The PDK used here is IHP SG13G2 with a modified .lib file: the timing, capacitance and power values were changed, while the .lef, .gds and wire RC files are unchanged. All results below are for the modified .lib, and differ from what the original PDK gives.

### src/rtl/bluetooth_tx.sv
// -----------------------------------------------------------------------------
// bluetooth_tx
//   UART transmitter for the HC-05 Bluetooth link. Bytes from game logic are
//   taken over a valid/ready handshake and queued in a small circular FIFO.
//   Each byte is sent as an 8N1 frame (start 0, eight data bits LSB first,
//   stop 1). Each bit lasts CLKS_PER_BIT = CLK_FREQ / BAUD clocks.
//
// Ports
//   clk         in   system clock, rising edge
//   reset       in   asynchronous active-low reset
//   tx_data     in   byte to send
//   tx_valid    in   tx_data valid this cycle
//   tx_ready    out  FIFO can accept a byte (not full)
//   tx          out  registered serial line, idle high
//   busy        out  frame in progress or bytes still queued
//   frame_done  out  one-cycle pulse on the last clock of each stop bit
// -----------------------------------------------------------------------------
module bluetooth_tx #(
    parameter int CLK_FREQ   = 100_000_000,
    parameter int BAUD       = 9600,
    parameter int FIFO_DEPTH = 4
) (
    input  logic       clk,
    input  logic       reset,
    input  logic [7:0] tx_data,
    input  logic       tx_valid,
    output logic       tx_ready,
    output logic       tx,
    output logic       busy,
    output logic       frame_done
);

    localparam int CLKS_PER_BIT = CLK_FREQ / BAUD;
    localparam int BAUD_W       = (CLKS_PER_BIT > 1) ? $clog2(CLKS_PER_BIT) : 1;
    localparam int PTR_W        = $clog2(FIFO_DEPTH);
    localparam int CNT_W        = PTR_W + 1;

    localparam logic [BAUD_W-1:0] BAUD_LAST = BAUD_W'(CLKS_PER_BIT - 1);
    localparam logic [CNT_W-1:0]  CNT_FULL  = CNT_W'(FIFO_DEPTH);

    typedef enum logic [1:0] {
        S_IDLE,
        S_START,
        S_DATA,
        S_STOP
    } state_t;

    // ---------------------------------------------------------------- FIFO
    logic [7:0]       r_mem [FIFO_DEPTH];
    logic [PTR_W-1:0] r_wr_ptr;
    logic [PTR_W-1:0] r_rd_ptr;
    logic [CNT_W-1:0] r_count;

    logic       w_push;
    logic       w_pop;
    logic       w_empty;
    logic       w_full;
    logic [7:0] w_head;

    assign w_empty  = (r_count == '0);
    assign w_full   = (r_count == CNT_FULL);
    assign tx_ready = !w_full;
    assign w_push   = tx_valid && !w_full;
    assign w_head   = r_mem[r_rd_ptr];

    // NOTE: the storage array has no reset; only pointers and count decide
    // which entries are meaningful, so clearing the data would be wasted logic.
    always_ff @(posedge clk) begin
        if (w_push) begin
            r_mem[r_wr_ptr] <= tx_data;
        end
    end

    // NOTE: all sequential state uses non-blocking assignments so every
    // register samples pre-edge values, independent of block ordering.
    always_ff @(posedge clk or negedge reset) begin
        if (!reset) begin
            r_wr_ptr <= '0;
            r_rd_ptr <= '0;
            r_count  <= '0;
        end else begin
            if (w_push) begin
                r_wr_ptr <= r_wr_ptr + PTR_W'(1);
            end
            if (w_pop) begin
                r_rd_ptr <= r_rd_ptr + PTR_W'(1);
            end
            case ({w_push, w_pop})
                2'b10:   r_count <= r_count + CNT_W'(1);
                2'b01:   r_count <= r_count - CNT_W'(1);
                default: ;  // idle, or push and pop together
            endcase
        end
    end

    // ---------------------------------------------------------------- FSM
    state_t            r_state;
    state_t            w_state_next;
    logic [BAUD_W-1:0] r_baud;
    logic [BAUD_W-1:0] w_baud_next;
    logic [2:0]        r_bit_idx;
    logic [2:0]        w_bit_idx_next;
    logic [7:0]        r_shift;
    logic [7:0]        w_shift_next;
    logic              r_tx;
    logic              w_tx_next;
    logic              w_bit_end;

    assign w_bit_end = (r_baud == BAUD_LAST);

    // NOTE: every signal driven here gets a default before the case so no
    // path leaves one unassigned, which would otherwise infer a latch.
    always_comb begin
        w_state_next   = r_state;
        w_baud_next    = w_bit_end ? '0 : r_baud + BAUD_W'(1);
        w_bit_idx_next = r_bit_idx;
        w_shift_next   = r_shift;
        w_pop          = 1'b0;
        w_tx_next      = 1'b1;

        case (r_state)
            S_IDLE: begin
                w_baud_next = '0;
                if (!w_empty) begin
                    w_pop        = 1'b1;
                    w_shift_next = w_head;
                    w_state_next = S_START;
                end
            end
            S_START: begin
                if (w_bit_end) begin
                    w_bit_idx_next = 3'd0;
                    w_state_next   = S_DATA;
                end
            end
            S_DATA: begin
                if (w_bit_end) begin
                    w_shift_next   = {1'b0, r_shift[7:1]};
                    w_bit_idx_next = r_bit_idx + 3'd1;
                    if (r_bit_idx == 3'd7) begin
                        w_state_next = S_STOP;
                    end
                end
            end
            S_STOP: begin
                if (w_bit_end) begin
                    // Chain straight into the next start bit when a byte is
                    // waiting, so back-to-back frames have no idle gap.
                    if (!w_empty) begin
                        w_pop        = 1'b1;
                        w_shift_next = w_head;
                        w_state_next = S_START;
                    end else begin
                        w_state_next = S_IDLE;
                    end
                end
            end
        endcase

        // The line level is decoded from the next state so the tx flop
        // changes on the same edge as the state it belongs to.
        case (w_state_next)
            S_START: w_tx_next = 1'b0;
            S_DATA:  w_tx_next = w_shift_next[0];
            default: w_tx_next = 1'b1;
        endcase
    end

    always_ff @(posedge clk or negedge reset) begin
        if (!reset) begin
            r_state   <= S_IDLE;
            r_baud    <= '0;
            r_bit_idx <= '0;
            r_shift   <= '0;
            r_tx      <= 1'b1;
        end else begin
            r_state   <= w_state_next;
            r_baud    <= w_baud_next;
            r_bit_idx <= w_bit_idx_next;
            r_shift   <= w_shift_next;
            r_tx      <= w_tx_next;
        end
    end

    assign tx         = r_tx;
    assign busy       = (r_state != S_IDLE) || !w_empty;
    assign frame_done = (r_state == S_STOP) && w_bit_end;

endmodule

### config.mk
export PLATFORM = ihp-sg13g2
export DESIGN_NAME = bluetooth_tx
export DESIGN_NICKNAME = d
export VERILOG_FILES = /design/src/rtl/bluetooth_tx.sv
export SDC_FILE = /design/constraint.sdc
export NUM_CORES = 1
export LEC_CHECK = 0
export BUFFER_PORTS_ARGS = -buffer_cell sg13g2_buf_2
export CORE_MARGIN = 24
export CORE_UTILIZATION = 55
export CTS_CLUSTER_SIZE = 4
export DETAILED_ROUTE_END_ITERATION = 12
export GPL_TIMING_DRIVEN = 0
export LIB_FILES = /design/modified/sg13g2_stdcell_typ_1p20V_25C.lib
export PLACE_DENSITY = 0.75
export SLEW_MARGIN = 15
export SYNTH_ARGS = -nofsm -noshare
export SYNTH_HDL_FRONTEND = slang
export SYNTH_SLANG_ARGS = --single-unit
### constraint.sdc
create_clock -name clk -period 1.04 [get_ports clk]
set_input_delay 0 -clock clk [delete_from_list [all_inputs] [get_ports clk]]
set_output_delay 0 -clock clk [all_outputs]
set_load 0.01 [all_outputs]
### ihp-sg13g2_excerpts/config.mk
# Excerpt of ihp-sg13g2/config.mk
# The design's config.mk overrides what is set with ?=.
export DONT_USE_CELLS += \
sg13g2_lgcp_1 \
sg13g2_sighold \
sg13g2_slgcp_1 \
sg13g2_dfrbp_2
export MIN_ROUTING_LAYER    ?= Metal2
export MAX_ROUTING_LAYER    ?= Metal5
### ihp-sg13g2_excerpts/tech.lef
# Excerpt of ihp-sg13g2/lef/sg13g2_tech.lef
LAYER Metal2
  TYPE ROUTING ;
  DIRECTION VERTICAL ;
  PITCH 0.48 ;
  WIDTH 0.20 ;
END Metal2
LAYER Metal3
  TYPE ROUTING ;
  DIRECTION HORIZONTAL ;
  PITCH 0.42 ;
  WIDTH 0.20 ;
END Metal3
LAYER Metal4
  TYPE ROUTING ;
  DIRECTION VERTICAL ;
  PITCH 0.48 ;
  WIDTH 0.20 ;
END Metal4
LAYER Metal5
  TYPE ROUTING ;
  DIRECTION HORIZONTAL ;
  PITCH 0.42 ;
  WIDTH 0.20 ;
END Metal5
# Excerpt of ihp-sg13g2/lef/sg13g2_stdcell.lef
SITE CoreSite
  CLASS CORE ;
  SIZE 0.48 BY 3.78 ;
END CoreSite
### ihp-sg13g2_excerpts/setRC.tcl
# Excerpt of ihp-sg13g2/setRC.tcl
# Resistance in kohm and capacitance in pF, per um of wire. Final timing uses extracted values instead.
set_layer_rc -layer Metal2 -resistance 2.53519E-03 -capacitance 1.69121E-04
set_layer_rc -layer Metal3 -resistance 1.54329E-03 -capacitance 1.82832E-04
set_layer_rc -layer Metal4 -resistance 6.31424E-04 -capacitance 1.66454E-04
set_layer_rc -layer Metal5 -resistance 6.84051E-04 -capacitance 8.57431E-05
set_wire_rc -signal -resistance 2.07259E-03 -capacitance 1.73072E-04
set_wire_rc -clock -resistance 2.48603E-03 -capacitance 1.44812E-04
### ihp-sg13g2_excerpts/modified/cells.lib
/* modified .lib: these are not the original PDK's values */
/* An excerpt, not the whole library; the values are the modified ones that the flow read. Cells:
   for some kinds of gate, the type with the most total area after synthesis. Some cells of the
   worst setup path after synthesis are included. Some of that path's arcs have their delay table,
   with only the index points near the path's slews and loads. Where several tables fit an arc's
   edges, the slowest sets its delay; tables that set no delay on this path are left out. Further
   tables are examples, with their first few index points only. Everything else is left out. */
/* /design/modified/sg13g2_stdcell_typ_1p20V_25C.lib (modified) */
library (sg13g2_stdcell_typ_1p20V_25C) {
  delay_model : table_lookup;
  capacitive_load_unit (1,pf);
  leakage_power_unit : "1pW";
  time_unit : "1ns";
  voltage_unit : "1V";
  nom_voltage : 1.2;
  power_lut_template (POWER_7x7ds1) {
    variable_1 : input_transition_time;
    variable_2 : total_output_net_capacitance;
  }
  lu_table_template (TIMING_DELAY_7x7ds1) {
    variable_1 : input_net_transition;
    variable_2 : total_output_net_capacitance;
  }
  power_lut_template (passive_POWER_7x1ds1) {
    variable_1 : input_transition_time;
  }
  cell (sg13g2_a21o_2) {
    area : 14.5152;
    pin (X) {
      direction : "output";
      function : "((A1*A2)+B1)";
      timing () {
        related_pin : "A1";
        timing_sense : positive_unate;
        timing_type : combinational;
        when : "!B1";
        cell_rise (TIMING_DELAY_7x7ds1) {
          index_1 ("0.0186, 0.0966");
          index_2 ("0.001, 0.0468");
          values ( \
            "0.0837818, 0.15883", \
            "0.120291, 0.19591" \
          );
        }
      }
    }
    pin (A1) {
      direction : "input";
      capacitance : 0.00310164;
    }
    pin (A2) {
      direction : "input";
      capacitance : 0.00309485;
    }
    pin (B1) {
      direction : "input";
      capacitance : 0.00294093;
    }
  }
  cell (sg13g2_a221oi_1) {
    area : 14.5152;
    cell_leakage_power : 96.2922;
    pin (Y) {
      direction : "output";
      function : "!((A1*A2)+(B1*B2)+C1)";
    }
    pin (A1) {
      direction : "input";
      capacitance : 0.00317421;
    }
    pin (A2) {
      direction : "input";
      capacitance : 0.00321264;
    }
    pin (B1) {
      direction : "input";
      capacitance : 0.00312925;
    }
    pin (B2) {
      direction : "input";
      capacitance : 0.00323203;
    }
    pin (C1) {
      direction : "input";
      capacitance : 0.00305581;
    }
  }
  cell (sg13g2_and2_1) {
    area : 9.072;
    cell_leakage_power : 162.38;
    pin (X) {
      direction : "output";
      function : "(A*B)";
    }
    pin (A) {
      direction : "input";
      capacitance : 0.0031782;
    }
    pin (B) {
      direction : "input";
      capacitance : 0.00317015;
    }
  }
  cell (sg13g2_and3_2) {
    area : 12.7008;
    pin (X) {
      direction : "output";
      function : "(A*B*C)";
      timing () {
        related_pin : "B";
        timing_sense : positive_unate;
        timing_type : combinational;
        cell_rise (TIMING_DELAY_7x7ds1) {
          index_1 ("0.0186, 0.0966");
          index_2 ("0.001, 0.0468, 0.078");
          values ( \
            "0.108985, 0.18904, 0.229747", \
            "0.138226, 0.218638, 0.259553" \
          );
        }
      }
    }
    pin (A) {
      direction : "input";
      capacitance : 0.00319308;
    }
    pin (B) {
      direction : "input";
      capacitance : 0.00315495;
    }
    pin (C) {
      direction : "input";
      capacitance : 0.0031598;
    }
  }
  cell (sg13g2_and4_1) {
    area : 14.5152;
    pin (X) {
      direction : "output";
      function : "(A*B*C*D)";
      timing () {
        related_pin : "B";
        timing_sense : positive_unate;
        timing_type : combinational;
        cell_rise (TIMING_DELAY_7x7ds1) {
          index_1 ("0.0186, 0.0966");
          index_2 ("0.001, 0.0234");
          values ( \
            "0.114825, 0.189717", \
            "0.141341, 0.216491" \
          );
        }
      }
    }
    pin (A) {
      direction : "input";
      capacitance : 0.00296221;
    }
    pin (B) {
      direction : "input";
      capacitance : 0.00311974;
    }
    pin (C) {
      direction : "input";
      capacitance : 0.00311399;
    }
    pin (D) {
      direction : "input";
      capacitance : 0.00312394;
    }
  }
  cell (sg13g2_buf_8) {
    area : 23.5872;
    cell_leakage_power : 422.541;
    pin (X) {
      direction : "output";
      function : "A";
      timing () {
        related_pin : "A";
        timing_sense : positive_unate;
        timing_type : combinational;
        cell_rise (TIMING_DELAY_7x7ds1) {
          index_1 ("0.0186, 0.0966");
          index_2 ("0.001, 0.1872, 0.312");
          values ( \
            "0.0441376, 0.101682, 0.136337", \
            "0.074006, 0.132479, 0.167016" \
          );
        }
      }
    }
    pin (A) {
      direction : "input";
      capacitance : 0.00890841;
    }
  }
  cell (sg13g2_dfrbpq_1) {
    area : 48.9888;
    cell_leakage_power : 393.097;
    pin (Q) {
      direction : "output";
      function : "IQ";
      timing () {
        related_pin : "CLK";
        timing_sense : non_unate;
        timing_type : rising_edge;
        cell_rise (TIMING_DELAY_7x7ds1) {
          index_1 ("0.0186, 0.0966");
          index_2 ("0.001, 0.0234, 0.039");
          values ( \
            "0.0953503, 0.135149, 0.161572", \
            "0.118269, 0.158418, 0.184912" \
          );
        }
      }
    }
    pin (CLK) {
      direction : "input";
      capacitance : 0.00296356;
      internal_power () {
        rise_power (passive_POWER_7x1ds1) {
          index_1 ("0.0186, 0.0966");
          values ( \
            "0.00972118, 0.00938124" \
          );
        }
      }
    }
    pin (D) {
      direction : "input";
      capacitance : 0.00151899;
    }
    pin (RESET_B) {
      direction : "input";
      capacitance : 0.00544273;
    }
    ff (IQ,IQN) {
      clear : "RESET_B'";
      clocked_on : "CLK";
      next_state : "D";
    }
  }
  cell (sg13g2_inv_1) {
    area : 5.4432;
    cell_leakage_power : 43.4722;
    pin (Y) {
      direction : "output";
      function : "!(A)";
      timing () {
        related_pin : "A";
        timing_sense : negative_unate;
        timing_type : combinational;
        cell_rise (TIMING_DELAY_7x7ds1) {
          index_1 ("0.0186, 0.0966, 0.174");
          index_2 ("0.001, 0.0234, 0.039");
          values ( \
            "0.0201534, 0.083199, 0.125574", \
            "0.0390367, 0.124831, 0.168895", \
            "0.0484701, 0.157809, 0.207012" \
          );
        }
      }
    }
    pin (A) {
      direction : "input";
      capacitance : 0.00355564;
    }
  }
  cell (sg13g2_mux2_1) {
    area : 18.144;
    cell_leakage_power : 179.827;
    pin (X) {
      direction : "output";
      function : "(!S*A0)+(S*A1)";
      timing () {
        related_pin : "A0";
        timing_sense : positive_unate;
        timing_type : combinational;
        cell_rise (TIMING_DELAY_7x7ds1) {
          index_1 ("0.0186, 0.0966");
          index_2 ("0.001, 0.0234, 0.039");
          values ( \
            "0.0692086, 0.131073, 0.169959", \
            "0.100319, 0.162475, 0.201445" \
          );
        }
      }
      internal_power () {
        related_pin : "S";
        rise_power (POWER_7x7ds1) {
          index_1 ("0.0186, 0.0966");
          index_2 ("0.001, 0.0234");
          values ( \
            "0.00816909, 0.00851163", \
            "0.00808689, 0.00841206" \
          );
        }
      }
    }
    pin (A0) {
      direction : "input";
      capacitance : 0.00297519;
    }
    pin (A1) {
      direction : "input";
      capacitance : 0.00308653;
    }
    pin (S) {
      direction : "input";
      capacitance : 0.00540383;
    }
  }
  cell (sg13g2_nand3_1) {
    area : 9.072;
    cell_leakage_power : 61.0294;
    pin (Y) {
      direction : "output";
      function : "!(A*B*C)";
      timing () {
        related_pin : "C";
        timing_sense : negative_unate;
        timing_type : combinational;
        cell_fall (TIMING_DELAY_7x7ds1) {
          index_1 ("0.0186, 0.0966, 0.174");
          index_2 ("0.001, 0.0234, 0.039");
          values ( \
            "0.0485784, 0.163636, 0.242627", \
            "0.070459, 0.190199, 0.269612", \
            "0.0849056, 0.212656, 0.293116" \
          );
        }
      }
      internal_power () {
        related_pin : "C";
        rise_power (POWER_7x7ds1) {
          index_1 ("0.0186, 0.0966, 0.174");
          index_2 ("0.001, 0.0234, 0.039");
          values ( \
            "0.00216538, 0.00217636, 0.00213988", \
            "0.00196991, 0.00207812, 0.00207278", \
            "0.00202505, 0.00202619, 0.00205546" \
          );
        }
      }
    }
    pin (A) {
      direction : "input";
      capacitance : 0.0024478;
    }
    pin (B) {
      direction : "input";
      capacitance : 0.00255807;
    }
    pin (C) {
      direction : "input";
      capacitance : 0.00253229;
    }
  }
  cell (sg13g2_nor2_1) {
    area : 7.2576;
    cell_leakage_power : 59.7049;
    pin (Y) {
      direction : "output";
      function : "!(A+B)";
      timing () {
        related_pin : "A";
        timing_sense : negative_unate;
        timing_type : combinational;
        cell_rise (TIMING_DELAY_7x7ds1) {
          index_1 ("0.0186, 0.0966");
          index_2 ("0.001, 0.0234");
          values ( \
            "0.0255882, 0.105479", \
            "0.0400225, 0.124464" \
          );
        }
      }
    }
    pin (A) {
      direction : "input";
      capacitance : 0.00374004;
    }
    pin (B) {
      direction : "input";
      capacitance : 0.00359044;
    }
  }
  cell (sg13g2_o21ai_1) {
    area : 9.072;
    cell_leakage_power : 120.308;
    pin (Y) {
      direction : "output";
      function : "!((A1+A2)*B1)";
      timing () {
        related_pin : "A1";
        timing_sense : negative_unate;
        timing_type : combinational;
        cell_rise (TIMING_DELAY_7x7ds1) {
          index_1 ("0.0186, 0.0966, 0.174");
          index_2 ("0.001, 0.0234, 0.039");
          values ( \
            "0.0668415, 0.223627, 0.330984", \
            "0.0953483, 0.256032, 0.363672", \
            "0.113884, 0.283765, 0.391799" \
          );
        }
      }
    }
    pin (A1) {
      direction : "input";
      capacitance : 0.00340527;
    }
    pin (A2) {
      direction : "input";
      capacitance : 0.00337401;
    }
    pin (B1) {
      direction : "input";
      capacitance : 0.00324173;
    }
  }
  cell (sg13g2_or2_1) {
    area : 9.072;
    cell_leakage_power : 76.9797;
    pin (X) {
      direction : "output";
      function : "(A+B)";
      timing () {
        related_pin : "A";
        timing_sense : positive_unate;
        timing_type : combinational;
        cell_rise (TIMING_DELAY_7x7ds1) {
          index_1 ("0.0186, 0.0966, 0.174");
          index_2 ("0.001, 0.0234, 0.039");
          values ( \
            "0.0445297, 0.0966494, 0.130961", \
            "0.073889, 0.126422, 0.160776", \
            "0.0928226, 0.146043, 0.180364" \
          );
        }
      }
    }
    pin (A) {
      direction : "input";
      capacitance : 0.00278969;
    }
    pin (B) {
      direction : "input";
      capacitance : 0.00259575;
    }
  }
  cell (sg13g2_tiehi) {
    area : 7.2576;
    cell_leakage_power : 71.4213;
    pin (L_HI) {
      direction : "output";
      function : "1";
    }
  }
  cell (sg13g2_xnor2_1) {
    area : 14.5152;
    cell_leakage_power : 260.988;
    pin (Y) {
      direction : "output";
      function : "!(A^B)";
      timing () {
        related_pin : "B";
        timing_sense : positive_unate;
        timing_type : combinational;
        when : "A";
        cell_fall (TIMING_DELAY_7x7ds1) {
          index_1 ("0.0186, 0.0966");
          index_2 ("0.001, 0.0234, 0.039");
          values ( \
            "0.0618683, 0.140343, 0.195058", \
            "0.0894039, 0.169954, 0.224858" \
          );
        }
      }
    }
    pin (A) {
      direction : "input";
      capacitance : 0.00674615;
    }
    pin (B) {
      direction : "input";
      capacitance : 0.00610597;
    }
  }
}
Results with the modified .lib:
Yosys cells after proc, flatten, opt, wreduce, memory -nomap -nowiden
Memory sizes are Yosys's and may differ from the RTL's.
Index checks and enable logic that the tools add are counted.
{"block": "word_totals", "reg_bits": 35, "output_inout_bits": 4, "mem_count": 1, "mem_bits_rw": 32, "inputBits": 11}
{"name": "r_mem", "words": 4, "width": 8, "read_ports": 1, "rd_clocked_by_memory_dff": 0, "wr": 1, "line": "49", "source": "logic [7:0] r_mem [FIFO_DEPTH];"}
{"block": "classes", "addsub": 6, "muxes": 23, "n_eq_ne": 13, "reduce_logical": 13}
{"cell": "$mux 14", "n": 2}
{"cell": "$mux 8", "n": 3}
{"cell": "$pmux 8 s3", "n": 1}
{"cell": "$add 14x1->14 const B", "n": 1}
{"cell": "$eq 14x14->1 const B", "n": 1}
{"cell": "$pmux 3 s2", "n": 2}
{"cell": "$mux 2", "n": 5}
{"cell": "$eq 2x2->1 const B", "n": 4}
{"cell": "$pmux 2 s4", "n": 1}
{"cell": "$add 3x1->3 const B", "n": 2}
{"cell": "$eq 2x1->1 const B", "n": 3}
{"cell": "$eq 3x3->1 const B", "n": 2}
{"cell": "$mux 3", "n": 2}
{"cell": "$ne 2x2->1 const B", "n": 3}
{"cell": "$reduce_and 3->1", "n": 2}
{"cell": "$reduce_bool 2->1", "n": 3}
{"cell": "$mux 1", "n": 5}
{"cell": "$add 2x1->2 const B", "n": 2}
{"cell": "$pmux 1 s2", "n": 2}
{"cell": "$logic_not 3->1", "n": 1}
{"cell": "$reduce_bool 3->1", "n": 1}
{"cell": "$sub 3x1->3 const B", "n": 1}
{"cell": "$logic_and 1x1->1", "n": 2}
{"cell": "$logic_not 1->1", "n": 2}
{"cell": "other kinds (2)", "n": 2}

Longest topological paths before layout
{"block": "logic_depth", "word_depth": 6, "ltp_mapped": 7, "ltp_nobuf": 5}

Worst setup path before layout
Ideal clock, no wire load.
{"block": "synth_path", "path_kind": "register to register", "from": "register r_baud[0]", "to": "register r_rd_ptr[1]", "path_slack_ns": 0.153, "path_stages_with_launch": 8, "n_path_buf": 2, "setup_time_ns": 0.077, "arrival_ns": 0.811, "period_less_slack_ns": 0.887, "path_cell_list": "dfrbpq_1 > and3_2 > and4_1 > buf_8 > a21o_2 > buf_8 > nand3_1 > xnor2_1"}
{"block": "synth_between", "elab_chain_len": 3}
{"element": "start, declared", "line": "99", "source": "logic [BAUD_W-1:0] r_baud;"}
{"element": "start signal, assigned", "line": "178", "source": "r_baud <= w_baud_next;"}
{"element": "$eq 14x14->1", "line": "109", "source": "assign w_bit_end = (r_baud == BAUD_LAST);"}
{"element": "$mux 1", "line": "146", "source": "if (w_bit_end) begin"}
{"element": "$pmux 1 s2", "line": "121", "source": "case (r_state)"}
{"element": "end signal, assigned", "line": "86", "source": "r_rd_ptr <= r_rd_ptr + PTR_W'(1);"}
{"element": "end, declared", "line": "51", "source": "logic [PTR_W-1:0] r_rd_ptr;"}
No other way between the ends.
A chain may end at the register's enable or synchronous reset.

Final worst setup path
{"block": "layout_path", "from": "register r_baud[0]", "to": "register r_shift[0]"}
{"block": "layout_between", "elab_chain_len": 3, "word_cells_on_any_way": 4}
{"element": "$eq 14x14->1 *", "line": "109"}
{"element": "$mux 8, on equally long branches", "line": "146, 137"}
{"element": "$pmux 8 s3 *", "line": "121"}
{"element": "net w_shift_next[0]", "line": "104", "source": "logic [7:0] w_shift_next;"}
{"element": "end signal, assigned", "line": "180", "source": "r_shift <= w_shift_next;"}
{"element": "end, declared", "line": "103", "source": "logic [7:0] r_shift;"}
The timed path passes the listed nets; every way through them passes the cells marked *. The select of a mux whose other input is x is not followed.

Cells and area after synthesis, for the excerpt's cell types
{"cell": "dfrbpq_1", "n": 67, "area_um2": 3282.2}
{"cell": "mux2_1", "n": 32, "area_um2": 580.6}
{"cell": "nand3_1", "n": 22, "area_um2": 199.6}
{"cell": "xnor2_1", "n": 11, "area_um2": 159.7}
{"cell": "o21ai_1", "n": 15, "area_um2": 136.1}
{"cell": "nor2_1", "n": 18, "area_um2": 130.6}
{"cell": "a221oi_1", "n": 7, "area_um2": 101.6}
{"cell": "buf_8", "n": 3, "area_um2": 70.8}
{"cell": "and2_1", "n": 7, "area_um2": 63.5}
{"cell": "inv_1", "n": 11, "area_um2": 59.9}
{"cell": "or2_1", "n": 2, "area_um2": 18.1}
{"cell": "a21o_2", "n": 1, "area_um2": 14.5}
{"cell": "and4_1", "n": 1, "area_um2": 14.5}
{"cell": "and3_2", "n": 1, "area_um2": 12.7}
{"cell": "tiehi", "n": 1, "area_um2": 7.3}
{"cell": "types not in the excerpt (22)", "n": 98, "area_um2": 1239.1}
{"cell": "all cells", "n": 297, "area_um2": 6090.8}

Worst setup path after synthesis, arc by arc
Ideal clock, no wire load.
{"block": "synth_path_start", "path_kind": "register to register", "launch_clk_at_ns": 0.0000}
{"cell": "dfrbpq_1", "pins": "CLK to Q", "edges": "rise to rise", "in_slew_ns": 0.0000, "fanout": 5, "output_load_pF": 0.0183, "cell_delay_ns": 0.1206}
{"cell": "and3_2", "pins": "B to X", "edges": "rise to rise", "in_slew_ns": 0.0510, "fanout": 5, "output_load_pF": 0.0172, "cell_delay_ns": 0.1495}
{"cell": "and4_1", "pins": "B to X", "edges": "rise to rise", "in_slew_ns": 0.0551, "fanout": 1, "output_load_pF": 0.0091, "cell_delay_ns": 0.1542}
{"cell": "buf_8", "pins": "A to X", "edges": "rise to rise", "in_slew_ns": 0.0559, "fanout": 8, "output_load_pF": 0.0229, "cell_delay_ns": 0.0653}
{"cell": "a21o_2", "pins": "A1 to X", "edges": "rise to rise", "in_slew_ns": 0.0210, "fanout": 2, "output_load_pF": 0.0124, "cell_delay_ns": 0.1035}
{"cell": "buf_8", "pins": "A to X", "edges": "rise to rise", "in_slew_ns": 0.0420, "fanout": 10, "output_load_pF": 0.0291, "cell_delay_ns": 0.0618}
{"cell": "nand3_1", "pins": "C to Y", "edges": "rise to fall", "in_slew_ns": 0.0229, "fanout": 1, "output_load_pF": 0.0061, "cell_delay_ns": 0.0759}
{"cell": "xnor2_1", "pins": "B to Y", "edges": "fall to fall", "in_slew_ns": 0.0642, "fanout": 1, "output_load_pF": 0.0015, "cell_delay_ns": 0.0798}
{"block": "synth_capture", "arrival_ns": 0.8108, "t_required_ns": 0.9634, "path_slack_ns": 0.1526}

Results with the modified .lib:
==> qor.yml <==
clock_tree:
  cts.clk_slew.worst_paths_ns: 0.02
  insertion_delay_ns: 0.26
  clock_path_buffers: 2
  cts_made_buffers: 17
  cts_tree: "done"
  root_buffer: "buf_4"
  clkSinkCount: 67
  h-tree-depth: 4
pwr:
  p_leak_nw: 285.1
  power.switching_fraction_pct: 21.46
  power.total_mw: 8.339
  peakVddDrop_v: 0.006887
  powerDensity_nw_per_um2: 1155
  combPwrFrac_pct: 17.4
  intPower_mw: 6.549
  switching_power_mw: 1.790
  p_clk_share_pct: 28.5
  seq_power_share_pct: 54.1
sta:
  period_needed_ns: 0.9688
  rsz0062_at_grt: "false"
  finalClockSkew_ns: 0.003093
  slew_viol_final: 0
  fanout_violations: 1
  finalCritPeriodShare_pct: 93.16
  hold_viol: 0
  whs_ns: 0.1061
  finalSetupTns_ns: 0
  clock.fmax_ghz: 1.032
  worstMarginPinSlew_ns: 0.2727
  setup_violations: 0
  worst_slack_ns: 0.07115
  max-slew-margin-rel_pct: 89.13
yosys:
  seq_area_frac_synth_pct: 53.89
  syn_avg_cell_area_um2: 20.51
  synth-simple-area-share_pct: 15.34
  synth_comb_area_leader: "simple AND/OR/NAND/NOR gates"
  synth.distinct_cells: 37
  synth_seq_cells: 67
  synth_warnings: 1
  synth.most_common_cell: "dfrbpq_1"
  synthCells: 297
  synth_commonest_cells: "dfrbpq_1 (67), mux2_1 (32), nand3_1 (22)"
  synth_top_area_share_pct: 53.89
  synth_xor_area_share_pct: 4.766
  synth.area.mux_share_pct: 14.54
  syn_area_um2: 6091
  netlist_top_cells_area: "dfrbpq_1 (54%), mux2_1 (9.5%), mux4_1 (5.0%)"
  synth_compound_area_share_pct: 6.760
  synth_ff_type: "dfrbpq_1"
  yosysTopAreaCell: "dfrbpq_1"
grt:
  gr-usage-all-layers_pct: 5.906
  grt_pass1_vias: 2482
  gr-total-overflow: 0
  grt_max_degree: 17
  antenna_found_initial: 0
  grt_pass1_wl_um: 15620
place:
  placed_area_um2: 6537
  hpwl_um: 6777
  gp_congestion: 0.4638
  place_ws_ns: 0.01587
  dp_cells: 355
  port_buffers: 14
routing:
  drc: 0
  vias: 2398
  wl_per_cell_um: 23.97
  drtIter0Drc: 163
  antenna_left: 0
  viasPerCell: 6.071
  first_pass_iters: 4
  wl_um: 9469
floorplanning:
  die_h_um: 153.2
  taps: 0
  io_pins: 15
  core_area_um2: 10730
  dieWidth_um: 153.2
  initial_utilization_pct: 56.77
  dieArea_um2: 23480
  rows: 27
layout:
  nets: 395
  final_design_area_no_fill_um2: 7223
  final_core_util_pct: 67.33
  n_antenna_cell: 0
  area_delta_synth_final_pct: 18.59
  fillers: 497
  drive_gt1_share_pct: 17.47
  layout.cells.non_filler: 395
worst_setup_path:
  r2r-start: "r_baud[0]$_DFF_PN0_"
  path_class: "flip-flop to flip-flop"
  crit_start: "r_baud[0]$_DFF_PN0_"
  critPathMaxFanout: 8
  required_ns: 1.23
  cp.arrival_ns: 1.15
  cp-start-kind: "flip-flop"
  cp-end-kind: "flip-flop"
job:
  maxCapViolations: 0
run_status:
  status: "finished with violations"
  violations: "fanout limit"
hold_path:
  worstHoldPathType: "primary input to async pin"
layout make-up:
type | instances | area, µm² | area share [%]
flip-flops and latches | 67 | 3282 | 45.44
plain buffers | 16 | 219.5 | 3.039
multi-input cells | 202 | 2538 | 35.14
repair buffers | 37 | 381.0 | 5.275
clock buffers | 30 | 509.8 | 7.059
inverters | 11 | 59.88 | 0.8289
tie cells | 32 | 232.2 | 3.215
routing by layer:
layer | GRT usage [%] | wire length (µm) | vias up
Metal2 | 16.49 | 5485 | 1088
Metal4 | 0 | 94 | 0
Metal3 | 8.113 | 3888 | 30
Metal5 | 0 | 0 | -
Metal1 | - | - | 1280
worst paths after layout:
path	to	slack (ns)	cells after the start
worst min-delay path	r_baud[7]$_DFF_PN0_	0.11	3
worst min register to register	r_baud[0]$_DFF_PN0_	0.18	1
worst max-delay path	r_shift[0]$_DFF_PN0_	0.07	8
min in group clk	r_baud[0]$_DFF_PN0_	0.18	1
max in group asynchronous	r_baud[5]$_DFF_PN0_	0.71	4
worst max register to register	r_shift[0]$_DFF_PN0_	0.07	8
kinds of logic after synthesis:
family / Yosys count
AO/OA/AOI/OAI: 38
XOR/XNOR: 20
buffers and inverters: 27
flip-flops: 67
multiplexers: 40
other: 1
AND/OR/NAND/NOR: 104
power by group through the flow:
stage / Combinational (mW) / Sequential, mW / Clock (mW)
floorplan: 1.15 / 4.41 / 0
CTS: 1.45 / 4.52 / 2.41
global route: 1.61 / 4.59 / 2.54
finish: 1.45 / 4.51 / 2.38
detailed placement: 1.41 / 4.54 / 0
global placement: 1.36 / 4.50 / 0
cell usage in the layout, fill, tap and decap left out, types with 11 or more instances in the layout:
cell type  instances
dfrbpq_1          67
buf_2             35
mux2_1            32
tiehi             32
nand3_1           22
buf_8             19
buf_1             17
nand2_1           17
nor2_1            16
o21ai_1           15
nor3_1            13
inv_1             11
xnor2_1           11
critical path, cell delays in order (launching register included):
cell      delay [ns]
dfrbpq_1        0.14
and3_2          0.15
and4_1          0.16
buf_8           0.07
a21o_2          0.11
buf_8           0.06
buf_2           0.09
nand3_1         0.08
nand2_1         0.04
flip-flops by register name, summed over array words and instances (netlist names), 2 cells and up:
register,cells
r_baud,14
r_state,2
r_count,3
r_mem,32
r_shift,8
r_rd_ptr,2
r_bit_idx,3
r_wr_ptr,2
what timing repair did:
item | 4_1_cts | 5_1_grt
setup endpoints to repair | 0 | 13
resized for setup | 0 | 7
setup buffers | 0 | 1
hold buffers | 9 | 0
hold endpoints to repair | 34 | 0
No activity file was read; power rests on OpenSTA's default activity.
